$ cat config.mk
export PLATFORM = ihp-sg13g2
export DESIGN_NAME = cdb_arbiter
export DESIGN_NICKNAME = d
export VERILOG_FILES = /design/src/rtl/cdb_arbiter.sv
export SDC_FILE = /design/constraint.sdc
export NUM_CORES = 1
export LEC_CHECK = 0
export ABC_AREA = 1
export BUFFER_PORTS_ARGS = -buffer_cell sg13g2_buf_2
export CAP_MARGIN = 15
export CELL_PAD_IN_SITES_DETAIL_PLACEMENT = 1
export CELL_PAD_IN_SITES_GLOBAL_PLACEMENT = 1
export CORE_ASPECT_RATIO = 0.75
export CORE_MARGIN = 24
export CORE_UTILIZATION = 30
export DETAILED_ROUTE_END_ITERATION = 8
export GPL_TIMING_DRIVEN = 0
export PLACE_DENSITY_LB_ADDON = 0.1
export SYNTH_ARGS = -nofsm -noshare
export SYNTH_HDL_FRONTEND = slang
export SYNTH_SLANG_ARGS = --single-unit
$ cat constraint.sdc
create_clock -name clock -period 4.3 [get_ports clock]
set_input_delay 1.075 -clock clock [delete_from_list [all_inputs] [get_ports clock]]
set_output_delay 1.075 -clock clock [all_outputs]
set_load 0.005 [all_outputs]
$ cat src/rtl/cdb_arbiter.sv
// Common-data-bus arbiter: one hold buffer per functional unit, round-robin
// selection of a single registered broadcast per cycle, with squash on flush.
module cdb_arbiter #(
    parameter int NUM_REQ = 4,
    parameter int TAG_W   = 6,
    parameter int VAL_W   = 64,
    localparam int SRC_W  = $clog2(NUM_REQ),
    localparam int PCNT_W = $clog2(NUM_REQ + 1)
) (
    input  logic                       clock,
    input  logic                       reset,
    input  logic                       flush,
    input  logic [NUM_REQ-1:0]         req_valid,
    input  logic [NUM_REQ*TAG_W-1:0]   req_tag,
    input  logic [NUM_REQ*VAL_W-1:0]   req_value,
    output logic [NUM_REQ-1:0]         req_ready,
    output logic                       cdb_valid,
    output logic [TAG_W-1:0]           cdb_tag,
    output logic [VAL_W-1:0]           cdb_value,
    output logic [SRC_W-1:0]           cdb_src,
    output logic [PCNT_W-1:0]          pending_cnt
);

    function automatic logic [PCNT_W-1:0] popcount(input logic [NUM_REQ-1:0] vec);
        logic [PCNT_W-1:0] cnt;
        cnt = '0;
        for (int i = 0; i < NUM_REQ; i++) begin
            cnt = cnt + PCNT_W'(vec[i]);
        end
        return cnt;
    endfunction

    logic [NUM_REQ-1:0]             buf_valid_r;
    logic [NUM_REQ-1:0][TAG_W-1:0]  buf_tag_r;
    logic [NUM_REQ-1:0][VAL_W-1:0]  buf_value_r;
    logic [SRC_W-1:0]               rr_ptr_r;
    logic                           cdb_valid_r;
    logic [TAG_W-1:0]               cdb_tag_r;
    logic [VAL_W-1:0]               cdb_value_r;
    logic [SRC_W-1:0]               cdb_src_r;
    logic [PCNT_W-1:0]              pending_cnt_r;

    logic [NUM_REQ-1:0]             grant_s;
    logic                           grant_any_s;
    logic [SRC_W-1:0]               grant_idx_s;
    logic [SRC_W-1:0]               rr_next_s;
    logic [NUM_REQ-1:0]             req_ready_s;
    logic [NUM_REQ-1:0]             accept_s;
    logic [NUM_REQ-1:0]             buf_valid_nxt_s;

    // Round-robin search upward from rr_ptr, wrapping at NUM_REQ-1; first valid buffer wins.
    always_comb begin
        grant_s     = '0;
        grant_any_s = 1'b0;
        grant_idx_s = '0;
        for (int k = 0; k < NUM_REQ; k++) begin
            int idx_v;
            idx_v = (int'(rr_ptr_r) + k) % NUM_REQ;
            if (buf_valid_r[SRC_W'(idx_v)] && !grant_any_s) begin
                grant_any_s                = 1'b1;
                grant_idx_s                = SRC_W'(idx_v);
                grant_s[SRC_W'(idx_v)]     = 1'b1;
            end else begin
                grant_any_s = grant_any_s;
            end
        end
    end

    // Pointer advances past the winner, wrapping explicitly for non-power-of-two NUM_REQ.
    always_comb begin
        rr_next_s = '0;
        if (grant_idx_s == SRC_W'(NUM_REQ - 1)) begin
            rr_next_s = '0;
        end else begin
            rr_next_s = grant_idx_s + SRC_W'(1);
        end
    end

    // A buffer can take a new result if empty or being drained this cycle; flush blocks all.
    always_comb begin
        req_ready_s     = '0;
        accept_s        = '0;
        buf_valid_nxt_s = buf_valid_r;
        for (int i = 0; i < NUM_REQ; i++) begin
            req_ready_s[i] = ~flush & (~buf_valid_r[i] | grant_s[i]);
            accept_s[i]    = req_valid[i] & req_ready_s[i];
            if (accept_s[i]) begin
                buf_valid_nxt_s[i] = 1'b1;
            end else if (grant_s[i]) begin
                buf_valid_nxt_s[i] = 1'b0;
            end else begin
                buf_valid_nxt_s[i] = buf_valid_r[i];
            end
        end
    end

    // State update: reset dominates flush, flush dominates normal accept/broadcast.
    always_ff @(posedge clock) begin
        if (!reset) begin
            buf_valid_r   <= '0;
            buf_tag_r     <= '0;
            buf_value_r   <= '0;
            rr_ptr_r      <= '0;
            cdb_valid_r   <= 1'b0;
            cdb_tag_r     <= '0;
            cdb_value_r   <= '0;
            cdb_src_r     <= '0;
            pending_cnt_r <= '0;
        end else if (flush) begin
            buf_valid_r   <= '0;
            cdb_valid_r   <= 1'b0;
            pending_cnt_r <= '0;
        end else begin
            buf_valid_r   <= buf_valid_nxt_s;
            pending_cnt_r <= popcount(buf_valid_nxt_s);
            for (int i = 0; i < NUM_REQ; i++) begin
                if (accept_s[i]) begin
                    buf_tag_r[i]   <= req_tag[i*TAG_W +: TAG_W];
                    buf_value_r[i] <= req_value[i*VAL_W +: VAL_W];
                end
            end
            // The old entry is read out here even if the same buffer is refilled this edge.
            if (grant_any_s) begin
                cdb_valid_r <= 1'b1;
                cdb_tag_r   <= buf_tag_r[grant_idx_s];
                cdb_value_r <= buf_value_r[grant_idx_s];
                cdb_src_r   <= grant_idx_s;
                rr_ptr_r    <= rr_next_s;
            end else begin
                cdb_valid_r <= 1'b0;
            end
        end
    end

    assign req_ready   = req_ready_s;
    assign cdb_valid   = cdb_valid_r;
    assign cdb_tag     = cdb_tag_r;
    assign cdb_value   = cdb_value_r;
    assign cdb_src     = cdb_src_r;
    assign pending_cnt = pending_cnt_r;

endmodule

-- After elaboration in Yosys (flattened, before gate mapping)
Index checks and enable logic that the tools add are counted.
- multiplexer cells: 46
- eq/ne operators: 1
- add/subtract/negate cells: 7
- magnitude comparators: 9
- reduce and logical (&&, ||, !) cells: 16
- bitwise gates (word level): 21
- operators with widths (kind ; count):
    64-bit binary-select mux with 2-bit select ; 1
    64-bit 2-to-1 mux ; 1
    1-bit 2-to-1 mux ; 25
    2-bit by 4-bit less-than comparator with 1-bit output, second input constant ; 4
    4-bit 2-to-1 mux ; 4
    6-bit binary-select mux with 2-bit select ; 1
    4-bit OR ; 3
    2-bit 2-to-1 mux ; 5
    2-bit AND reduction ; 5
    1-bit AND ; 8
    1-bit binary-select mux with 2-bit select ; 4
    1-bit demux with 2-bit select ; 4
    2-bit by 1-bit greater-or-equal comparator with 1-bit output, second input constant ; 4
    1-bit logical AND ; 7
    6-bit 2-to-1 mux ; 1
    1-bit NOT ; 6
    2-bit by 1-bit adder with 2-bit output, second input constant ; 2
    2-bit adder, second input constant ; 2
    1-bit OR ; 4
    2-bit by 1-bit adder with 3-bit output ; 1
    3-bit by 1-bit adder with 3-bit output ; 1
    1-bit zero test ; 3
    2-bit by 3-bit less-than comparator with 1-bit output, second input constant ; 1
    1-bit by 1-bit adder with 2-bit output ; 1
    other kinds (2) ; 2
- flip-flop bits (word level): 362
- output and inout bits: 80
- word-level logic and storage cells: 115
- bits of input ports: 287

-- Longest topological paths before layout
Gate-level depths: netlist (run 1).
- depth after elaboration: 20
- gate-level depth with buffers: 17
- gate-level depth less buffers: 17

-- Least setup slack after synthesis (run 1)
Ideal clock, no wire load.
- path type: input to output
- start: input flush
- end: output req_ready[0]
- arrival time: 1284 ps
- stages on the path: 2
- path slack: 1941 ps
- buffers on the path: 1
- data required time: 3225 ps
- cell sequence: buf_1 -> a21oi_1
- cells in the longest elaborated chain, start to end: 2
- ends and longest elaborated chain (item ; line ; RTL):
    start: declaration ; 12 ; input logic flush,
    1-bit NOT (no line) ; n/a ;
    1-bit AND ; 85 ; req_ready_s[i] = ~flush & (~buf_valid_r[i] | grant_s[i]);
    end: declaration ; 16 ; output logic [NUM_REQ-1:0] req_ready,
No other way between the ends.

-- Final worst setup path (run 1)
- start: register rr_ptr_r[0]
- end: register cdb_value_r[51] (netlist: cdb_value[51])
- cells in the longest elaborated chain, start to end: 15
- elaborated cells on any way between the ends: 32
- classes of those cells: add/sub (3); mux (22); reduce/logical (7)
- ends and longest elaborated chain (item ; line ; RTL):
    start: declaration ; 36 ; logic [SRC_W-1:0] rr_ptr_r;
    start signal: assignment ; 128 ; rr_ptr_r <= rr_next_s;
    branches (longest 15 deep; another with 2-bit by 1-bit adder with 2-bit output) ; n/a ;
    end signal: assignment ; 126 ; cdb_value_r <= buf_value_r[grant_idx_s];
    end: declaration ; 39 ; logic [VAL_W-1:0] cdb_value_r;
Parallel ways; which one is timed is not known. The select of a mux whose other input is x is not followed.
A chain may end at the register's enable or synchronous reset.

==> impl_metrics.yaml, run 1 <==
run_status:
  outcome: "finished clean"
floorplan:
  die_w_um: 422
  rows: 73
  nWellTaps: 0
  die_h_um: 329
  core_area_um2: 103000
  ios: 367
  start_util_pct: 30.5
  dieArea_um2: 139000
synthesis:
  synth_comb_area_leader: "compound AO/OA/AOI/OAI gates"
  synth_area_um2: 31500
  netlist.area_leader.share_pct: 56.3
  synth_most_common_cell: "a21oi_1"
  synth_mux_area_share_pct: 0
  synth_top_cell_by_area: "dfrbpq_1"
  ys.flop_type: "dfrbpq_1"
  synthSimpleGateAreaFrac_pct: 7.88
  ys_seq_area_share_pct: 56.3
  yosysUniqueCellTypes: 29
  synth_seq_cells: 362
  synth-xor-area-share_pct: 0.0922
  synth-compound-area-share_pct: 25.6
  postSynthCellCount: 2004
  synth_area_per_cell_um2: 15.7
  synth.area.top_cells: "dfrbpq_1 56%, a21oi_1 11%, o21ai_1 10%"
  yosysWarnings: 1
  ys_top_cells_by_count: "390 x a21oi_1, 362 x dfrbpq_1, 356 x o21ai_1"
drt:
  num_vias: 16500
  totalWireLength_um: 117000
  drc: 0
  route.antenna.remaining_nets: 0
  viasPerCell: 5.59
  drt_first_pass_iters: 4
  wl_per_cell_um: 39.5
  drtIter0Drc: 735
setup_path:
  crit_fanout: 8
  slowest_stage: "buf_1"
  cpMostUsedCell: "nand2_1"
  crit_path_end_kind: "flop"
  crit_arrival_ns: 2.96
  critPathKind: "reg -> reg"
  regToRegSetupSlack_ns: 1.51
  startpoint_type: "flop"
  critPathTopFamily: "buffers and inverters"
  startpoint: "rr_ptr_r[0]"
  cp.required_ns: 4.46
  path_buf_inv: 7
  rr_startpoint: "rr_ptr_r[0]"
  crit_chain: "buf_8 -> buf_1 -> xnor2_1 -> nand2_1 -> nand2_2 -> nand2_2 -> nand2_1 -> nand2_1 -> nand2_1 -> buf_4 -> buf_8 -> buf_1 -> buf_4 -> buf_1 -> nand2_1 -> o21ai_1 -> a221oi_1 -> nor2_1"
  max_stage_delay_ns: 0.31
finish:
  syn_to_final_growth_pct: 30.9
  final.fill_count: 7455
  drive_above_1_share_pct: 17.6
  fin_util_pct: 39.9
  final_cells: 2947
  final_area_um2: 41200
  seq_area_um2: 17700
  antenna_cells: 0
  multi_input_area_um2: 10600
  nets: 3233
grt:
  grt_overflow: 0
  grt_max_degree: 9
  antenna_found_initial: 0
  first_global_vias: 18000
  grt_usage_pct: 10.7
  grt_pass1_wl_um: 160000
sta:
  period_minus_slack_ns: 2.79
  finalHoldViolations: 0
  setup_tns_ns: 0
  fin_skew_ns: 0.00892
  max_freq_mhz: 358
  setup_ws_ns: 1.51
  period_share_pct: 65.0
  finalMaxSlewViolations: 0
  rsz0062_at_grt: "no"
  setup_viol: 0
  tightest_slew_ns: 0.477
  drv_fanout: 0
  slew_headroom_pct: 81.0
clock_network:
  clkSlewWorstSetupHoldPaths_ns: 0.03
  cts_buffers: 55
  clock_latency_ns: 0.29
  cts_root_buffer: "buf_16"
  cts.path.max_buffers: 3
  postCtsHoldBufs: 0
  cts_tree: "done"
  cts_sinks: 362
  cts_resized: 0
  cts_setup_buffers: 0
  h-tree-depth: 3
placement:
  placed_area_um2: 38600
  hpwl_um: 97500
  placed_cells: 2889
  io_buffers: 364
  place_ws_ns: 1.08
  place.gp.congestion: 0.511
pwr:
  p_leak_nw: 3820
  ir_drop_v: 0.00536
  powerDensity_nw_per_um2: 224
  seq_power_share_pct: 53.2
  p_sw_w: 0.00203
  switching_share_pct: 21.9
  p_comb_share_pct: 13.6
  p_int_w: 0.00721
  p_clk_share_pct: 33.2
hold_path:
  min_from: "buf_value_r[200]"
  hold_class: "reg -> reg"
flow_run:
  cap_violations: 0
-- per-layer routing --
| layer | wire length, um | up-vias | track usage, % |
|---|---|---|---|
| Metal5 | 0 | - | 0 |
| Metal4 | 1670 | 0 | 0 |
| Metal3 | 52900 | 203 | 17.9 |
| Metal2 | 62000 | 7766 | 25.9 |
| Metal1 | - | 8512 | - |
-- tightest hold or removal path, stage by stage (launching register included) --
cell and delay, ns:
dfrbpq_1 0.17, inv_1 0.03, a21oi_1 0.05
-- per-stage QoR --
stage,hold WS (ns),total power (W)
after CTS,0.287,0.00927
after detailed placement,0.279,0.00622
after floorplan,0.266,0.00555
final,0.285,0.00924
after global routing,0.297,0.00955
after global placement,0.277,0.00609
-- layout make-up --
type	instances	share of cell area [%]
sequential	362	43.1
multi-input combinational	1170	25.6
timing repair buffer	524	10.8
clock buffer	58	6.39
tie	362	6.38
inverter	301	4.01
buffer	170	3.70
-- cells by family after synthesis --
kind of cell | count (synthesis)
xor gates and xnor gates | 2
DFF | 362
AOI/OAI and AO/OA | 851
and+or+nand+nor | 317
other | 1
buffers and inverters | 471
-- worst paths after layout --
check        cells after the start               end
max                             18     cdb_value[51]
min reg2reg                      2  buf_value_r[200]
max reg2reg                     18     cdb_value[51]
min                              2  buf_value_r[200]
-- power by group through the flow --
stage / Clock [W] / Sequential, W / Combinational [W]
2_1_floorplan: 0 / 0.00492 / 0.000622
3_3_place_gp: 0 / 0.00494 / 0.00115
3_5_place_dp: 0 / 0.00495 / 0.00127
4_1_cts: 0.00308 / 0.00491 / 0.00127
5_1_grt: 0.00321 / 0.00492 / 0.00141
6_report: 0.00307 / 0.00491 / 0.00126
-- layout by cell type, fill, tap and decap left out --
cell / netlist / routed
a21oi_1: 390 / 390
nand4_1: 1 / 1
buf_8: 4 / 4
a21o_1: 1 / 1
nand2b_1: 1 / 1
inv_2: 2 / 2
a221oi_1: 36 / 36
and2_1: 1 / 1
xnor2_1: 1 / 1
a21oi_2: 1 / 1
nand2_2: 13 / 13
xor2_1: 1 / 1
dfrbpq_1: 362 / 362
inv_4: 2 / 2
buf_1: 98 / 258
nor2b_2: 1 / 1
buf_2: 49 / 413
nor3_2: 1 / 1
nand2_1: 186 / 186
buf_4: 19 / 19
inv_1: 297 / 297
nor2b_1: 38 / 38
nand3_1: 12 / 12
nor2_1: 57 / 57
nor3_1: 1 / 1
nor2_2: 5 / 5
buf_16: 0 / 58
a22oi_1: 67 / 67
o21ai_1: 356 / 356
tiehi: 1 / 362
-- flip-flops by register name, summed over array words and instances, names as in the netlist --
signal,flops
buf_value_r,256
cdb_value,64
buf_tag_r,24
cdb_tag,6
buf_valid_r,4
pending_cnt,3
cdb_src,2
rr_ptr_r,2
cdb_valid,1
Power figures use the tool's default switching activity.
==> inputs of run 2 (changes only) <==
Clock period 4.3 ns to 2.85 ns, I/O delays scaled along.
==> impl_metrics.yaml, run 2 (synthesis gave the netlist of run 1 again) <==
sta:
  finalHoldViolations: 0
  finalMaxSlewViolations: 0
  fin_skew_ns: 0.00810
  period_share_pct: 91.5
  tightest_slew_ns: 0.481
  max_freq_mhz: 384
  drv_fanout: 0
  period_minus_slack_ns: 2.61
  setup_ws_ns: 0.243
  rsz0062_at_grt: "no"
  fin_hold_ws_ns: 0.286
  slew_headroom_pct: 80.8
  setup_viol: 0
placement:
  place_ws_ns: -0.0123
  io_buffers: 364
  place.gp.congestion: 0.511
  hpwl_um: 97500
clock_network:
  h-tree-depth: 3
  clock_latency_ns: 0.29
  cts_tree: "done"
  cts_root_buffer: "buf_16"
  cts.path.max_buffers: 3
  postCtsHoldBufs: 0
  cts_buffers: 55
  cts_sinks: 362
  clkSlewWorstSetupHoldPaths_ns: 0.03
finish:
  final_common_cell: "buf_2"
  antenna_cells: 0
  drive_above_1_share_pct: 17.8
  nets: 3233
  regMostFlops: "buf_value_r"
  syn_to_final_growth_pct: 30.9
  final_cell_mix: "419 x buf_2, 390 x a21oi_1, 362 x dfrbpq_1, 362 x tiehi, 356 x o21ai_1"
  largest_reg_flops: 256
setup_path:
  startpoint_type: "flop"
  slowest_stage: "buf_1"
  crit_chain: "buf_8 -> buf_1 -> xnor2_1 -> nand2_1 -> nand2_2 -> nor2_1 -> nand2_1 -> nand2b_1 -> nor2_1 -> buf_4 -> nor2_1 -> buf_2 -> buf_1 -> buf_4 -> buf_1 -> a221oi_1 -> nor2_1"
  max_stage_delay_ns: 0.30
  cpMostUsedCell: "nor2_1"
  crit_arrival_ns: 2.77
  critPathKind: "reg -> reg"
  crit_path_end_kind: "flop"
  cp.required_ns: 3.01
  crit_fanout: 8
floorplan:
  ios: 367
  die_w_um: 422
  rows: 73
  dieArea_um2: 139000
  start_util_pct: 30.5
  nWellTaps: 0
  die_h_um: 329
  core_area_um2: 103000
grt:
  grt_usage_pct: 10.7
  grt_pass1_wl_um: 160000
  antenna_found_initial: 0
  grtUsagemetal2_pct: 25.9
  grt.busiest_layer: "Metal2"
  grt_use_metal3_pct: 17.9
  grt_overflow: 0
  grt_use_metal4_pct: 0
  grt_max_degree: 9
  first_global_vias: 18000
drt:
  drt_first_pass_iters: 5
  route.antenna.remaining_nets: 0
  metal4_length_um: 1640
  wl_per_cell_um: 39.5
  drtIter0Drc: 729
  num_vias: 16500
  viasPerCell: 5.60
  totalWireLength_um: 117000
  wl_metal3_um: 52900
  metal2_length_um: 62000
  drc: 0
pwr:
  ir_drop_v: 0.00809
  power_w: 0.0139
  p_leak_nw: 3820
  powerDensity_nw_per_um2: 338
flow_run:
  cap_violations: 0
run_status:
  outcome: "finished clean"
hold_path:
  hold_class: "reg -> reg"
run 2: layout make-up:
type	instances	area, um2
plain buffers	170	1530
fillers	7453	62000
clock buffers	58	2630
flip-flops and latches	362	17700
repair buffers	524	4470
multi-input cells	1170	10600
inverters	301	1650
tie cells	362	2630
run 2: per-layer routing:
metal / part of all wire [%] / vias up
Metal1: - / 8514
Metal2: 53 / 7769
Metal3: 45 / 226
Metal4: 1.4 / 2
Metal5: 0.036 / -
run 2: metrics by stage:
stage / cell area, um2 / utilization [%] / cells / setup TNS [ns]
detailed placement: 38600 / 37.4 / 2889 / -0.0123
global placement: 37400 / 36.2 / 2729 / 0
finish: 41200 / 39.9 / 2947 / 0
CTS: 41200 / 39.9 / 2947 / 0
floorplan: 34100 / - / 2365 / 0
global route: 41200 / 39.9 / 2947 / 0
run 2: critical path, delay by kind of cell, from the launching register on:
family,cells,cell delay [ns]
xor+xnor,1,0.13
flops,1,0.24
simple gates,8,0.64
compound gates,1,0.18
buf+inv,7,1.29
run 2: timing repair:
item / 4_1_cts / 5_1_grt
endpoints found under the setup margin: 3 / 37
gates cloned: 0 / 0
setup buffers: 0 / 0
resized for setup: 1 / 5
run 2: where the power goes:
part,internal (W),switching [W]
Sequential,0.00732,0.0000953
Combinational,0.000604,0.00130
Clock,0.00296,0.00166
run 2: final timing paths:
| kind | from | to | cells after the start | slack, ns |
|---|---|---|---|---|
| worst min register to register | buf_value_r[204] | buf_value_r[204] | 2 | 0.29 |
| worst max register to register | rr_ptr_r[0] | cdb_value[60] | 17 | 0.24 |
| worst max-delay path | rr_ptr_r[0] | cdb_value[60] | 17 | 0.24 |
| worst min-delay path | buf_value_r[204] | buf_value_r[204] | 2 | 0.29 |
==> inputs of run 3 (changes only) <==
Settings changed: CORE_UTILIZATION 30 to 44.
==> impl_metrics.yaml, run 3 (synthesis gave the netlist of run 1 again) <==
run_status:
  outcome: "finished clean"
setup_path:
  cpMostUsedCell: "buf_1"
  max_stage_delay_ns: 0.28
  reg2reg_depth: 17
  slowest_stage: "dfrbpq_1"
  timing.rr.end: "cdb_value[18]"
  crit_path_end_kind: "flop"
  critPathKind: "reg -> reg"
  critPathTopFamily: "buffers and inverters"
  cp_num_cells: 17
  path_buf_inv: 8
  crit_arrival_ns: 2.83
  crit_chain: "buf_8 -> buf_1 -> xor2_1 -> nand2_1 -> nand2_2 -> inv_4 -> nand3_1 -> nor2b_1 -> nand2_1 -> buf_4 -> buf_8 -> buf_1 -> buf_2 -> buf_1 -> a21oi_1 -> a22oi_1 -> a22oi_1"
  rr_startpoint: "rr_ptr_r[0]"
  regToRegSetupSlack_ns: 0.16
  startpoint_type: "flop"
  crit_fanout: 8
  cp.required_ns: 2.99
clock_network:
  clock_latency_ns: 0.28
  h-tree-depth: 3
  cts_tree: "done"
  cts.path.max_buffers: 3
  cts_sinks: 362
  cts_root_buffer: "buf_16"
  postCtsHoldBufs: 0
  clkSlewWorstSetupHoldPaths_ns: 0.03
  cts_buffers: 55
pwr:
  p_clk_share_pct: 32.8
  p_int_w: 0.0109
  p_comb_share_pct: 13.6
  switching_share_pct: 21.3
  p_leak_nw: 1730
  ir_drop_v: 0.00665
  seq_power_share_pct: 53.6
  p_sw_w: 0.00295
  powerDensity_nw_per_um2: 336
floorplan:
  dieArea_um2: 99800
  rows: 60
  nWellTaps: 0
  core_area_um2: 70000
  die_w_um: 357
  start_util_pct: 45.0
  die_h_um: 280
  ios: 367
placement:
  hpwl_um: 89100
  io_buffers: 364
  place.gp.congestion: 0.562
sta:
  max_freq_mhz: 372
  period_minus_slack_ns: 2.69
  finalMaxSlewViolations: 0
  drv_fanout: 0
  rsz0062_at_grt: "no"
  finalHoldViolations: 0
  tightest_slew_ns: 0.410
  slew_headroom_pct: 83.6
  setup_tns_ns: 0
  period_share_pct: 94.3
  fin_skew_ns: 0.00739
  setup_viol: 0
flow_run:
  cap_violations: 0
finish:
  antenna_cells: 0
  syn_to_final_growth_pct: 30.9
  final_common_cell: "buf_2"
  fin_util_pct: 58.9
  regMostFlops: "buf_value_r"
  drive_above_1_share_pct: 17.9
  nets: 3233
  final_cell_mix: "421 x buf_2, 390 x a21oi_1, 362 x dfrbpq_1, 362 x tiehi, 356 x o21ai_1"
  largest_reg_flops: 256
drt:
  num_vias: 16800
  viasPerCell: 5.71
  route.antenna.remaining_nets: 0
  drtIter0Drc: 843
  wl_per_cell_um: 36.4
  drt_first_pass_iters: 7
  drc: 0
  totalWireLength_um: 107000
hold_path:
  min_from: "buf_value_r[197]"
  worst_hold_path.num_cells: 2
  whs_endpoint: "buf_value_r[197]"
  hold_class: "reg -> reg"
grt:
  grt_max_degree: 9
  antenna_found_initial: 0
  grt_pass1_wl_um: 150000
  first_global_vias: 17900
  grt_usage_pct: 13.6
  grt_overflow: 0
-- run 3: layout make-up --
| type | instances | area, um2 |
|---|---|---|
| buffer | 170 | 1530 |
| clock buffer | 58 | 2630 |
| fill | 4834 | 28800 |
| inverter | 301 | 1650 |
| multi-input combinational | 1170 | 10600 |
| sequential | 362 | 17700 |
| tie | 362 | 2630 |
| timing repair buffer | 524 | 4480 |
-- run 3: repair_timing --
item                                    4_1_cts  5_1_grt
endpoints found under the setup margin        0       34
setup buffers                                 0        0
gates resized for setup                       0        9
-- run 3: worst max-delay path by stage --
stage | slack (ns) | from | to
final | 0.16 | rr_ptr_r[0] | cdb_value[18]
after global routing | 0.02 | rr_ptr_r[0] | cdb_value[49]
after CTS | 0.03 | rr_ptr_r[0] | cdb_value[51]
after detailed placement | -0.12 | flush | cdb_value[51]
after global placement | 0.28 | flush | cdb_value[23]
after floorplan | 1.12 | flush | cdb_value[48]
-- run 3: metal layers --
layer	vias to the layer above	GRT usage, %	routed length [um]
Metal5	-	0	43
Metal4	6	0.330	3120
Metal3	371	22.9	49300
Metal2	7930	32.3	54700
Metal1	8506	-	-
-- run 3: stage by stage --
stage | hold WS (ns) | setup slack [ns] | power [W] | instances | instance area [um2]
final | 0.285 | 0.162 | 0.0138 | 2947 | 41200
after global routing | 0.296 | 0.0199 | 0.0142 | 2947 | 41200
after CTS | 0.287 | 0.0264 | 0.0138 | 2947 | 41200
after detailed placement | 0.279 | -0.120 | 0.00929 | 2889 | 38600
after global placement | 0.276 | 0.280 | 0.00908 | 2729 | 37400
after floorplan | 0.266 | 1.12 | 0.00837 | 2365 | 34100
-- run 3: power groups by stage --
stage / clock network, W / registers, W / logic (W)
after detailed placement: 0 / 0.00746 / 0.00182
final: 0.00454 / 0.00741 / 0.00188
after global placement: 0 / 0.00745 / 0.00163
after CTS: 0.00454 / 0.00741 / 0.00184
after global routing: 0.00473 / 0.00743 / 0.00206
after floorplan: 0 / 0.00743 / 0.000938
-- run 3: worst min-delay path: cells and delay by family (launching register included) --
family                 cells  cell delay [ns]
AOI/OAI and AO/OA          1             0.05
buffers and inverters      1             0.03
DFF                        1             0.17
